`config.mk`:
```
export PLATFORM = asap7
export DESIGN_NAME = truth_table_sweeper_flat
export DESIGN_NICKNAME = d
export VERILOG_FILES = /design/src/rtl/truth_table_sweeper_pkg.sv /design/src/rtl/truth_table_sweeper_if.sv /design/src/rtl/truth_table_sweeper_settle_cnt.sv /design/src/rtl/truth_table_sweeper.sv /design/src/flat_wrapper.sv
export SDC_FILE = /design/constraint.sdc
export NUM_CORES = 1
export LEC_CHECK = 0
export ABC_AREA = 0
export BUFFER_PORTS_ARGS = -buffer_cell BUFx2_ASAP7_75t_R
export CAP_MARGIN = 25
export CORE_MARGIN = 0.5
export CORE_UTILIZATION = 55
export CORNER = TC
export CTS_CLUSTER_SIZE = 25
export DETAILED_ROUTE_END_ITERATION = 7
export PLACE_DENSITY = 0.8
export SYNTH_ARGS = -nofsm -noshare
export SYNTH_HDL_FRONTEND = slang
export SYNTH_SLANG_ARGS = --single-unit
```
`constraint.sdc`:
```
# times in ps, capacitances in fF
create_clock -name clk -period 270 [get_ports clk]
set_clock_uncertainty 15 [all_clocks]
set_input_delay 13.5 -clock clk [delete_from_list [all_inputs] [get_ports clk]]
set_output_delay 13.5 -clock clk [all_outputs]
set_load 0.5 [all_outputs]
```
`src/rtl/truth_table_sweeper_pkg.sv`:
```
// Shared definitions for the truth-table sweeper: FSM encoding, default
// geometry and the supported input-count limit.
package truth_table_sweeper_pkg;

  typedef enum logic [1:0] {
    ST_IDLE   = 2'd0,
    ST_SETTLE = 2'd1,
    ST_SAMPLE = 2'd2,
    ST_DONE   = 2'd3
  } sweep_state_t;

  localparam int N_IN_DEFAULT   = 2;
  localparam int SETTLE_DEFAULT = 2;
  localparam int N_IN_MAX       = 4;

  // Bits needed to count 0..settle-1, never less than one.
  function automatic int settle_cnt_width(input int settle);
    return (settle <= 2) ? 1 : $clog2(settle);
  endfunction

endpackage

```
`src/rtl/truth_table_sweeper_if.sv`:
```
// Control/status bundle of the sweeper: the sweep request plus the
// completion flags and captured truth table.
interface truth_table_sweeper_if #(
  parameter int N_IN = 2
);
  logic                 start;
  logic [2**N_IN-1:0]   expected;
  logic                 busy;
  logic                 done;
  logic                 pass;
  logic [N_IN-1:0]      fail_idx;
  logic [2**N_IN-1:0]   result_table;

  modport master (
    output start, expected,
    input  busy, done, pass, fail_idx, result_table
  );

  modport slave (
    input  start, expected,
    output busy, done, pass, fail_idx, result_table
  );
endinterface

```
`src/rtl/truth_table_sweeper_settle_cnt.sv`:
```
// Clearable settle-time up-counter; tc flags the last settle cycle of a
// vector so the FSM can move to its sample cycle.
module sweep_settle_cnt
  import truth_table_sweeper_pkg::*;
#(
  parameter int SETTLE = SETTLE_DEFAULT
) (
  input  logic clk,
  input  logic rst_n,
  input  logic clr,
  input  logic en,
  output logic tc
);

  localparam int CW = settle_cnt_width(SETTLE);

  logic [CW-1:0] cnt;

  // Overflow past SETTLE-1 is harmless: the FSM clears before reuse.
  always_ff @(posedge clk or negedge rst_n) begin
    if (!rst_n) begin
      cnt <= '0;
    end else if (clr) begin
      cnt <= '0;
    end else if (en) begin
      cnt <= cnt + 1'b1;
    end
  end

  assign tc = (cnt == CW'(SETTLE - 1));

endmodule

```
`src/rtl/truth_table_sweeper.sv`:
```
// Drives a small gate network through every input vector in ascending
// order, samples its output after a settle time and grades the truth table.
module truth_table_sweeper
  import truth_table_sweeper_pkg::*;
#(
  parameter int N_IN   = N_IN_DEFAULT,
  parameter int SETTLE = SETTLE_DEFAULT
) (
  input  logic                 clk,
  input  logic                 rst_n,
  truth_table_sweeper_if.slave ctl,
  input  logic                 dut_out,
  output logic [N_IN-1:0]      dut_in
);

  localparam int NV = 2**N_IN;

  sweep_state_t    state;
  logic [NV-1:0]   exp_q;
  logic [N_IN-1:0] idx;
  logic            fail_q;
  logic            accept;
  logic            miss;
  logic            last;
  logic            cnt_clr;
  logic            cnt_en;
  logic            tc;

  assign accept  = ((state == ST_IDLE) || (state == ST_DONE)) && ctl.start;
  assign miss    = (dut_out != exp_q[idx]);
  assign last    = &idx;
  assign cnt_clr = accept || ((state == ST_SAMPLE) && !last);
  assign cnt_en  = (state == ST_SETTLE);

  sweep_settle_cnt #(.SETTLE(SETTLE)) u_settle_cnt (
    .clk   (clk),
    .rst_n (rst_n),
    .clr   (cnt_clr),
    .en    (cnt_en),
    .tc    (tc)
  );

  always_ff @(posedge clk or negedge rst_n) begin
    if (!rst_n) begin
      state            <= ST_IDLE;
      exp_q            <= '0;
      idx              <= '0;
      fail_q           <= 1'b0;
      dut_in           <= '0;
      ctl.busy         <= 1'b0;
      ctl.done         <= 1'b0;
      ctl.pass         <= 1'b0;
      ctl.fail_idx     <= '0;
      ctl.result_table <= '0;
    end else begin
      unique case (state)
        ST_IDLE, ST_DONE: begin
          if (accept) begin
            exp_q            <= ctl.expected;
            ctl.result_table <= '0;
            fail_q           <= 1'b0;
            ctl.fail_idx     <= '0;
            idx              <= '0;
            dut_in           <= '0;
            ctl.busy         <= 1'b1;
            ctl.done         <= 1'b0;
            ctl.pass         <= 1'b0;
            state            <= ST_SETTLE;
          end
        end
        ST_SETTLE: begin
          if (tc) state <= ST_SAMPLE;
        end
        ST_SAMPLE: begin
          ctl.result_table[idx] <= dut_out;
          // Only the first mismatch is reported; later ones are absorbed.
          if (miss && !fail_q) begin
            fail_q       <= 1'b1;
            ctl.fail_idx <= idx;
          end
          if (last) begin
            ctl.busy <= 1'b0;
            ctl.done <= 1'b1;
            ctl.pass <= !(fail_q || miss);
            state    <= ST_DONE;
          end else begin
            idx    <= idx + 1'b1;
            dut_in <= idx + 1'b1;
            state  <= ST_SETTLE;
          end
        end
        default: state <= ST_IDLE;
      endcase
    end
  end

endmodule

```
`src/flat_wrapper.sv`:
```
// flat-port wrapper written by rule: the top's interface ports become plain ports
module truth_table_sweeper_flat import truth_table_sweeper_pkg::*;
#(
  parameter int N_IN   = N_IN_DEFAULT,
  parameter int SETTLE = SETTLE_DEFAULT
)
  (clk, rst_n, dut_out, dut_in, ctl_start, ctl_expected, ctl_busy, ctl_done, ctl_pass, ctl_fail_idx, ctl_result_table);
  truth_table_sweeper_if #(.N_IN(N_IN)) ctl_i ();
  input  logic clk;
  input  logic rst_n;
  input  logic dut_out;
  output logic [N_IN-1:0] dut_in;
  input wire logic [$bits(ctl_i.start)-1:0] ctl_start;
  input wire logic [$bits(ctl_i.expected)-1:0] ctl_expected;
  output wire logic [$bits(ctl_i.busy)-1:0] ctl_busy;
  output wire logic [$bits(ctl_i.done)-1:0] ctl_done;
  output wire logic [$bits(ctl_i.pass)-1:0] ctl_pass;
  output wire logic [$bits(ctl_i.fail_idx)-1:0] ctl_fail_idx;
  output wire logic [$bits(ctl_i.result_table)-1:0] ctl_result_table;
  assign ctl_i.start = ctl_start;
  assign ctl_i.expected = ctl_expected;
  assign ctl_busy = ctl_i.busy;
  assign ctl_done = ctl_i.done;
  assign ctl_pass = ctl_i.pass;
  assign ctl_fail_idx = ctl_i.fail_idx;
  assign ctl_result_table = ctl_i.result_table;
  truth_table_sweeper #(.N_IN(N_IN), .SETTLE(SETTLE)) u_core (.clk(clk), .rst_n(rst_n), .ctl(ctl_i), .dut_out(dut_out), .dut_in(dut_in));
endmodule
```
# Yosys cells after proc, flatten, opt, wreduce, memory -nomap -nowiden
# Index checks and enable logic that the tools add are counted.
# word_totals
mem_bits_rw	0
out_inout_bits	11
word_cells	72
latch_bits	0
n_memories	0
in_bits	8
rom_bits	0
ff_bits	19
# op_classes
n_eq_ne	9
div	0
n_shift	0
n_lt_le_gt_ge	2
addsub	2
mul	0
bitwise_logic	0
reduce_logical	21
mux	28
# ops
cell	n
two-way mux 2 bit	6
two-way mux 1 bit	10
AND reduction 3 bit	3
case mux 1 bit (2 select lines)	4
case mux 2 bit (2 select lines)	2
case mux 4 bit (2 select lines)	1
AND reduction 2 bit	4
inequality test 2 bit (second input constant)	3
case mux 2 bit (3 select lines)	1
bitwise mux 4 bit	1
equality test 2 bit (second input constant)	2
logical AND 1 bit	4
two-way mux 4 bit	1
inequality test 2 x 1 -> 1 bit (second input constant)	2
nonzero test 2 bit	2
zero test 1 bit	3
logical OR 1 bit	3
< comparator 2 x 3 -> 1 bit (second input constant)	1
adder 2 x 1 -> 2 bit (second input constant)	1
binary-select mux 1 bit (select 2 bit)	1
demux 1 bit (select 2 bit)	1
equality test 2 x 1 -> 1 bit (second input constant)	1
greater-or-equal comparator 2 x 1 -> 1 bit (second input constant)	1
zero test 2 bit	1
3 further kinds	3

# Longest topological paths before layout
# Gate-level depths: netlist (run 1).
# depth
word_depth	7
mapped_depth	6
depth_no_buf	5

# By module
# Synthesis (run 1) repeated with hierarchy kept, for this count alone.
# hier_totals
cells_unflattened	104
hier_area_um2	15.382
# by_module_without_submodules
mod	cells_per_inst	area_per_inst_um2	instances
truth_table_sweeper	99	14.595	1
sweep_settle_cnt	5	0.787	1

# Worst setup path after synthesis (run 1)
# Ideal clock, no wire load.
# synth_path
path_kind	register to register
from	register u_core.state[1]
to	register u_core.ctl.pass (netlist name)
synth_period_minus_slack_ps	258.8
path_stages_with_launch	6
n_path_buf	0
required_time_ps	228.1
setup_ps	26.9
arrival_ps	216.8
setup_slack_ps	11.2
cell_sequence	DFFASRHQNx1 > INVx1 > NAND2x1 > OR3x1 > OR3x1 > OAI21x1
# synth_via
elab_chain_cells	5
word_cells_on_any_way	11
classes_between	eq/ne (4); mux (1); reduce/logical (6)
# synth_rtl
element	line_no	source
from (decl)	truth_table_sweeper.sv:18	sweep_state_t state;
from (signal assigned)	truth_table_sweeper.sv:45	state <= ST_IDLE;
from (signal assigned)	truth_table_sweeper.sv:68	state <= ST_SETTLE;
from (signal assigned)	truth_table_sweeper.sv:72	if (tc) state <= ST_SAMPLE;
equality test 2 bit or zero test 2 bit (tied branches)	truth_table_sweeper.sv:29, truth_table_sweeper.sv:56	
logical OR 1 bit	truth_table_sweeper.sv:29	assign accept = ((state == ST_IDLE) || (state == ST_DONE)) && ctl.start;
logical AND 1 bit	truth_table_sweeper.sv:29	
inequality test 2 x 1 -> 1 bit (no line)	-	
AND reduction 3 bit (no line)	-	
# Parallel ways exist; a longest one is shown, timed or not.
# A chain may end at the register's enable or synchronous reset.

==> results of run 1 <==
[cell type report]
class                      instances  area, um^2
clock buffer                       4       0.292
multi-input combinational         62        6.18
inverter                          19       0.860
sequential                        19        7.20
tie                               19       0.831
fill                             141        6.72
timing repair buffer              40        3.12
tap                               38        1.11
[sequential cells by signal (all words and copies together) (netlist names)]
register and count:
u_core.ctl.done 1, u_core.dut_in 2, u_core.ctl.fail_idx 2, u_core.ctl.result_table 4, u_core.ctl.busy 1, u_core.fail_q 1
u_core.ctl.pass 1, u_core.exp_q 4, u_core.state 2, u_core.u_settle_cnt.tc 1
[cell usage after synthesis, drive strengths merged, types with 2 or more instances]
master / n / area share [%]
AND2: 2 / 1.2
OAI21: 7 / 5.6
NOR2: 6 / 3.6
OR3: 6 / 3.6
NAND2: 5 / 3.0
AO21: 12 / 7.2
OA211: 7 / 5.6
OA21: 5 / 3.5
DFFASRHQN: 19 / 49
INV: 19 / 5.8
OR2: 2 / 1.2
AND3: 5 / 3.0
BUF: 4 / 2.9
[power by group through the flow]
stage	combinational, mW	sequential (mW)	clock [mW]
2_1_floorplan	0.154	0.134	0
3_3_place_gp	0.181	0.143	0
3_5_place_dp	0.184	0.144	0
4_1_cts	0.190	0.141	0.0401
5_1_grt	0.200	0.143	0.0424
6_report	0.191	0.141	0.0397
[critical path: stages, from the launching register on]
cell	delay [ps]
DFFASRHQNx1	75
BUFx3	30
INVx2	12
OA211x2	32
OA21x2	29
OAI21x1	22
AO21x2	24
[metrics by stage]
stage	utilization [%]	setup slack, ps
after floorplan	-	11.2
after global placement	68.9	21.3
after detailed placement	68.9	16.9
after CTS	74.5	18.0
after global routing	74.5	11.4
final	74.5	17.4
[per-layer routing]
metal  part of all wire [%]  GRT usage (%)  up-vias
M1                        -              -      441
M2                       34           22.4      632
M3                       55           20.6       74
M4                      9.5           2.11       15
M5                      1.5           2.29        0
M6                        0              0        0
M7                        0              0        -
[worst max path at each step]
stage / start / to / slack [ps] / cells past startpoint
3_5_place_dp: u_core.dut_in[0] / u_core.ctl.pass / 17 / 6
3_3_place_gp: u_core.dut_in[0] / u_core.ctl.pass / 21 / 6
4_1_cts: u_core.dut_in[0] / u_core.ctl.fail_idx[0] / 18 / 6
5_1_grt: u_core.dut_in[0] / u_core.ctl.fail_idx[0] / 11 / 6
2_1_floorplan: u_core.state[1] / u_core.ctl.pass / 11 / 5
6_report: u_core.dut_in[0] / u_core.ctl.fail_idx[0] / 17 / 6
[logic make-up (layout without fill, tap and decap cells)]
logic type                 count (synthesis)  in the layout  synth area share [%]
adders and majority gates                  1              1                 0.892
AOI/OAI and AO/OA                         33             33                  23.7
other                                      1             19                 0.297
buffers and inverters                     23             63                  8.72
DFF                                       19             19                  49.0
and+or+nand+nor                           27             27                  16.3
xor gates and xnor gates                   1              1                  1.19
==> run summary, run 1 <==
Status = finished clean
RR Endpoint = u_core.ctl.fail_idx[0]
Seq/Total Area, Yosys = 49.0%
Netlist cell types = 24
Fin Hold WS = 2.88 ps
Yosys reg bits = 19
Detailed-route DRC error count = 0
Type of origin of the critical path = register
Post-placement cell count = 181
Post_cts resized = 0
DRT Pass-1 Iters = 3
Antenna diode count = 0
Worst-margin pin slew = 80.7 ps
Reg2Reg Setup Slack = 17 ps
First-pass GRT wire length = 442 um
Post-CTS Hold Buffers = 16
Full die area = 38.1 um^2
Reg power frac = 38.0%
CTS buffer count = 3
Vias = 1162
Latest clock arrival within the worst-skew pair = 45 ps
Final cell count without fillers = 201
Worst-path clk slew = 31 ps
Endpoints failing setup = 0
Core area = 26.3 um^2
Critical path arrival = 271 ps
Switching pwr = 147 uW
Routed vias/inst = 5.78
Num rows = 19
Commonest cells after routing, fill and taps aside = BUFx2, DFFASRHQNx1, TIEHIx1
Largest net degree at the start of global routing = 20
H-tree depth = 1
Period utilization = 93.6%
Clock buffer depth = 2
M4 WL = 25 um
Share of layout cells above drive strength 1 = 39.9%
Commonest non-fill, non-tap cell in the layout = BUFx2
Routed WL = 262 um
Starting Density = 55.9%
Data required time of the worst path = 288 ps
Crit. End Element = register
Post-CTS Setup Repair Bufs = 0
Synth warnings = 1
Ports = 19
Post-Syn Area = 14.7 um^2
Nets = 172
Hold endpoint = u_core.exp_q[2]
Max-cap violation count = 0
RSZ-0062 raised after global routing = no
P_int = 224 uW
Relative slew slack = 74.8%
Sw Share = 39.6%
Syn Inst Count = 105
Worst hold start = ctl_expected[2]
# clock sinks = 19
Grt ovf = 0
Most used DFF post-synth = DFFASRHQNx1
Syn Area/Cell = 0.140 um^2
Total Neg Setup Slack = 0 ps
Hpwl dp = 192 um
Root Driver = BUFx2
Worst hold stages = 4
Number of I/O port buffers = 18
Placement Cell Area = 18.1 um^2
Slew Viols, Final = 0
PD cells = 19000 nW/um^2
Vias in the first global route = 1090
Combinational power share = 51.3%
Fraction of registers with async set/reset = 100%
CP Max Fanout = 5
Final Hold Viols = 0
Clk pwr share = 10.7%
Post-route cell area = 19.6 um^2
Kind of critical path = register to register
WL M2 = 88 um
Die height = 6.17 um
Max VDD drop = 7.78 mV
Tmin final = 253 ps
Post-route ant nets = 0
Area Growth Syn to Fin = 33.2%
Detail Route M3 WL = 143 um
Power Total = 372 uW
CTS tree = done
Hold WC Path Type = input port to register
WL/cell = 1.30 um
Highest Clock Rate = 3960 MHz
R2R cell count = 6
P_leak = 14.2 nW
Die X = 6.17 um
RR Startpoint = u_core.dut_in[0]
Gpl congestion = 0.515
GRT Util Overall = 9.66%
DRT iter0 DRCs = 3
No activity file was read; power rests on OpenSTA's default activity.
==> run 2: changes to the inputs <==
--- a/config.mk
+++ b/config.mk
@@ -9,11 +9,11 @@
 export BUFFER_PORTS_ARGS = -buffer_cell BUFx2_ASAP7_75t_R
 export CAP_MARGIN = 25
 export CORE_MARGIN = 0.5
-export CORE_UTILIZATION = 55
+export CORE_UTILIZATION = 45
 export CORNER = TC
 export CTS_CLUSTER_SIZE = 25
 export DETAILED_ROUTE_END_ITERATION = 7
-export PLACE_DENSITY = 0.8
+export PLACE_DENSITY = 0.68
 export SYNTH_ARGS = -nofsm -noshare
 export SYNTH_HDL_FRONTEND = slang
 export SYNTH_SLANG_ARGS = --single-unit
==> run summary, run 2 (synthesis gave the netlist of run 1 again) <==
Nets = 173 (+0.58%)
Clock buffer depth = 2 (unchanged)
Highest Clock Rate = 3840 MHz (-3.1%)
PD cells = 18700 nW/um^2 (-1.6%)
Commonest cells after routing, fill and taps aside = BUFx2, DFFASRHQNx1, TIEHIx1
Routed vias/inst = 5.54 (-4.2%)
Number of I/O port buffers = 18 (unchanged)
Vias in the first global route = 1028 (-5.7%)
Relative slew slack = 73.7% (-1.1 points)
Max VDD drop = 9.63 mV (+24%)
Slew Viols, Final = 0 (unchanged)
Setup WS post-layout = 9.31 ps (-8.09 ps)
RR Startpoint = u_core.dut_in[0]
Type of origin of the critical path = register
RSZ-0062 raised after global routing = no
Share of layout cells above drive strength 1 = 40.2% (+0.37 points)
RR Endpoint = u_core.ctl.pass
Detailed-route DRC error count = 0 (unchanged)
GRT Util Overall = 7.71% (-1.9 points)
Final Hold Viols = 0 (unchanged)
Area Growth Syn to Fin = 34.1%
Latest clock arrival within the worst-skew pair = 45 ps (about the same)
Total Neg Setup Slack = 0 ps (unchanged)
Placement Cell Area = 18.2 um^2 (+0.32%)
Post-layout util = 61.4% (-13 points)
Worst-margin pin slew = 84.1 ps (+3.48 ps)
Power Total = 368 uW (-0.92%)
WL/cell = 1.23 um (-5.4%)
Core area = 32.1 um^2 (+22%)
Post-placement cell count = 185 (+2.2%)
R2R cell count = 6 (unchanged)
Root Driver = BUFx2
Max-cap violation count = 0 (unchanged)
CTS tree = done
DRT iter0 DRCs = 35 (+32)
H-tree depth = 1 (unchanged)
Data required time of the worst path = 282 ps (-6 ps)
Antenna diode count = 0 (unchanged)
First-pass GRT wire length = 433 um (-2.0%)
Endpoints failing setup = 0 (unchanged)
Setup crit end = u_core.ctl.pass
Post-route ant nets = 0 (unchanged)
CP startpoint = u_core.dut_in[0]
Full die area = 45.1 um^2 (+18%)
P_leak = 14.2 nW (-0.46%)
Num rows = 21 (+2)
Period utilization = 96.6% (+3.0 points)
Post-CTS Setup Repair Bufs = 0 (unchanged)
Hold WC Path Type = input port to asynchronous set/reset pin
Hpwl dp = 199 um (+3.7%)
Grt ovf = 0 (unchanged)
Die height = 6.72 um (+8.8%)
Vias = 1141 (-1.8%)
Gpl congestion = 0.481 (-6.8%)
Routed WL = 254 um (-3.1%)
Post-route cell area = 19.7 um^2 (+0.67%)
Largest net degree at the start of global routing = 20 (unchanged)
Setup WS pre-CTS = 10.3 ps (-6.60 ps)
Reg2Reg Setup Slack = 9 ps (-8 ps)
Filler cells = 180 (+28%)
Tmin final = 261 ps (+8.09 ps)
CP Max Fanout = 7 (+2)
Starting Density = 45.8% (-10 points)
Crit. End Element = register
Kind of critical path = register to register
DRT Pass-1 Iters = 2 (-1)
Commonest non-fill, non-tap cell in the layout = BUFx2
Fin Hold WS = 2.49 ps (-0.393 ps)
Final cell count without fillers = 206 (+2.5%)
# clock sinks = 19 (unchanged)
CTS buffer count = 3 (unchanged)
Largest registers = u_core.ctl.result_table: 4 flops, u_core.exp_q: 4 flops
Status = finished clean
Ports = 19 (unchanged)
Worst-path clk slew = 31 ps (about the same)
Die X = 6.72 um (+8.8%)
Critical path arrival = 272 ps (+2 ps)
==> run 2: cell types whose count changed in the layout (fill, tap and decap cells not counted) <==
cell    change
BUFx2       +1
BUFx3       +1
BUFx6f      -1
==> run 2: how the worst min path moves through the flow <==
stage	startpoint	to	slack, ps	cells after the start
after floorplan	rst_n	u_core.ctl.busy	-23	0
after global placement	rst_n	u_core.ctl.result_table[0]	13	1
after detailed placement	rst_n	u_core.ctl.result_table[0]	13	1
after CTS	ctl_expected[0]	u_core.exp_q[0]	0.9	4
after global routing	ctl_expected[2]	u_core.exp_q[2]	0.9	4
final	rst_n	u_core.ctl.result_table[2]	2	4
==> run 2: area by class of cell <==
| class | instances | area (um^2) | area share [%] |
|---|---|---|---|
| timing repair buffer | 41 | 3.13 | 15.9 |
| tap | 42 | 1.22 | 6.21 |
| multi-input combinational | 62 | 6.18 | 31.3 |
| tie | 19 | 0.831 | 4.21 |
| sequential | 19 | 7.20 | 36.5 |
| inverter | 19 | 0.860 | 4.36 |
| clock buffer | 4 | 0.292 | 1.48 |
==> run 2: metal layers <==
metal / track usage (%) / up-vias / routed length (um)
M1: - / 443 / -
M2: 18.3 / 616 / 96
M3: 15.6 / 67 / 128
M4: 1.46 / 15 / 21
M5: 2.60 / 0 / 7
M6: 0 / 0 / 0
M7: 0 / - / 0
==> run 2: worst max-delay path: stages (launching register included) <==
cell	delay, ps
DFFASRHQNx1	73
BUFx3	33
INVx2	14
OA211x2	32
OA21x2	30
OR3x1	34
OAI21x1	9
==> run 2: power breakdown <==
group	leakage [nW]	switching [mW]	internal, mW	total (mW)
logic	10.9	0.0888	0.0971	0.186
clock network	0.273	0.0244	0.0152	0.0395
registers	3.02	0.0322	0.110	0.143
==> run 2: timing repair <==
| item | in CTS | in global routing |
|---|---|---|
| setup endpoints to repair | 0 | 0 |
| hold endpoints to repair | 30 | 1 |
| gates resized for setup | 0 | 0 |
| hold buffers | 16 | 1 |
==> run 3: changes to the inputs <==
--- a/config.mk
+++ b/config.mk
@@ -13,7 +13,8 @@
 export CORNER = TC
 export CTS_CLUSTER_SIZE = 25
 export DETAILED_ROUTE_END_ITERATION = 7
-export PLACE_DENSITY = 0.68
+export PLACE_DENSITY = 0.67
+export REMOVE_ABC_BUFFERS = 1
 export SYNTH_ARGS = -nofsm -noshare
 export SYNTH_HDL_FRONTEND = slang
 export SYNTH_SLANG_ARGS = --single-unit
==> run summary, run 3 (synthesis gave the netlist of run 1 again) <==
Routed vias/inst = 5.35 (-3.4%)
First-pass GRT wire length = 437 um (+0.92%)
H-tree depth = 1 (unchanged)
Post-route cell area = 19.6 um^2 (-0.44%)
Filler cells = 202 (+12%)
RSZ-0062 raised after global routing = no
Post_cts resized = 0 (unchanged)
Sw Share = 39.2% (-0.32 points)
P_leak = 14.0 nW (-0.94%)
PD cells = 18500 nW/um^2 (-0.94%)
Full die area = 45.1 um^2 (unchanged)
P_int = 221 uW (-0.86%)
Grt ovf = 0 (unchanged)
Highest Clock Rate = 3920 MHz (+2.1%)
# clock sinks = 19 (unchanged)
Core area = 32.1 um^2 (unchanged)
Period utilization = 94.6% (-2.0 points)
Largest net degree at the start of global routing = 20 (unchanged)
Vias = 1097 (-3.9%)
Post-CTS Setup Repair Bufs = 0 (unchanged)
Routed WL = 241 um (-5.1%)
Type of origin of the critical path = register
Vias in the first global route = 1103 (+7.3%)
Placement Cell Area = 18.1 um^2 (-0.48%)
CTS tree = done
Reg power frac = 37.4% (-1.4 points)
Clock buffer depth = 2 (unchanged)
Num rows = 21 (unchanged)
Crit. End Element = register
Worst path max stage delay = 67 ps (-6 ps)
Max VDD drop = 9.48 mV (-1.5%)
Combinational power share = 51.5% (+1.0 points)
DRT Pass-1 Iters = 4 (+2)
Status = finished clean
GRT Util Overall = 7.82% (+0.11 points)
RR Startpoint = u_core.dut_in[0]
Kind of critical path = register to register
R2R cell count = 6 (unchanged)
Nets = 172 (-0.58%)
Switching pwr = 142 uW (-2.2%)
RR Endpoint = u_core.ctl.fail_idx[0]
Worst-margin pin slew = 81.6 ps (-2.54 ps)
Root Driver = BUFx2
Crit-path slowest cell = DFFASRHQNx1
Post-CTS Hold Buffers = 16 (unchanged)
Data required time of the worst path = 285 ps (+4 ps)
WL/cell = 1.18 um (-4.7%)
Setup WS post-layout = 14.6 ps (+5.31 ps)
Latest clock arrival within the worst-skew pair = 46 ps (about the same)
Commonest non-fill, non-tap cell in the layout = BUFx2
DRT iter0 DRCs = 17 (-51%)
Hpwl dp = 182 um (-8.4%)
Hold WC Path Type = input port to asynchronous set/reset pin
Area Growth Syn to Fin = 33.5%
Slew Viols, Final = 0 (unchanged)
Critical path arrival = 271 ps (-2 ps)
Power Total = 363 uW (-1.4%)
Share of layout cells above drive strength 1 = 39.9% (-0.37 points)
Post-placement cell count = 184 (-0.54%)
CTS buffer count = 3 (unchanged)
Detailed-route DRC error count = 0 (unchanged)
Tmin final = 255 ps (-5.31 ps)
Starting Density = 45.8% (unchanged)
Critical path buffer and inverter count = 2 (unchanged)
Setup WS pre-CTS = 16.0 ps (+5.61 ps)
Final cell count without fillers = 205 (-0.49%)
Die height = 6.72 um (unchanged)
Reg2Reg Setup Slack = 15 ps (+5 ps)
CP cell instances = BUFx3 -> INVx2 -> OA211x2 -> OA21x2 -> OAI21x1 -> AO21x2
Relative slew slack = 74.5% (+0.80 points)
Clk pwr share = 11.1% (+0.4 points)
Largest registers = u_core.ctl.result_table: 4 flops, u_core.exp_q: 4 flops
Gpl congestion = 0.477 (-0.67%)
Worst-path clk slew = 32 ps (about the same)
Antenna diode count = 0 (unchanged)
Max-cap violation count = 0 (unchanged)
Ports = 19 (unchanged)
Final Hold Viols = 0 (unchanged)
Die X = 6.72 um (unchanged)
CP Max Fanout = 12 (+5)
Endpoints failing setup = 0 (unchanged)
Commonest cells after routing, fill and taps aside = BUFx2, DFFASRHQNx1, TIEHIx1
Crit path max-delay family = compound AO/OA/AOI/OAI gates
Post-route ant nets = 0 (unchanged)
Number of I/O port buffers = 18 (unchanged)
## run 3: changes by cell type in the layout (fill, tap and decap cells not counted)
cell,delta
BUFx3,-1
## run 3: layout make-up
| class | count | area (um^2) | share of cell area (%) |
|---|---|---|---|
| multi-input combinational | 62 | 6.18 | 31.5 |
| timing repair buffer | 40 | 3.05 | 15.5 |
| inverter | 19 | 0.860 | 4.38 |
| tie | 19 | 0.831 | 4.23 |
| tap | 42 | 1.22 | 6.24 |
| sequential | 19 | 7.20 | 36.7 |
| clock buffer | 4 | 0.292 | 1.48 |
## run 3: worst max-delay path by stage
| stage | startpoint | slack, ps | end | depth (start not counted) |
|---|---|---|---|---|
| finish | u_core.dut_in[0] | 15 | u_core.ctl.fail_idx[0] | 6 |
| CTS | u_core.dut_in[0] | 14 | u_core.ctl.fail_idx[0] | 6 |
| global route | u_core.dut_in[0] | 9 | u_core.ctl.fail_idx[0] | 6 |
| floorplan | u_core.dut_in[0] | -8 | u_core.ctl.pass | 5 |
| global placement | u_core.dut_in[0] | 19 | u_core.ctl.pass | 6 |
| detailed placement | u_core.dut_in[0] | 16 | u_core.ctl.pass | 6 |
## run 3: tightest hold or removal path: stages
cell and delay (ps):
BUFx2 13, BUFx2 15, BUFx2 15, BUFx2 43
## run 3: power by group through the flow
stage	combinational, mW	clock [mW]	sequential, mW
detailed placement	0.182	0	0.139
floorplan	0.128	0	0.146
CTS	0.188	0.0414	0.136
finish	0.187	0.0402	0.136
global route	0.198	0.0434	0.138
global placement	0.180	0	0.139
## run 3: through the flow
step	hold WS, ps	setup TNS, ps	util, %
floorplan	-22.7	-13.5	-
global placement	12.6	0	56.3
detailed placement	13.3	0	56.3
CTS	0.304	0	60.9
global route	0.424	0	61.1
finish	1.95	0	61.1
## run 3: routing by layer
layer,vias to the layer above,track usage [%],wire length (um)
M1,441,-,-
M2,597,17.7,95
M3,44,15.8,119
M4,15,1.65,16
M5,0,3.40,10
M6,0,0,0
M7,-,0,0
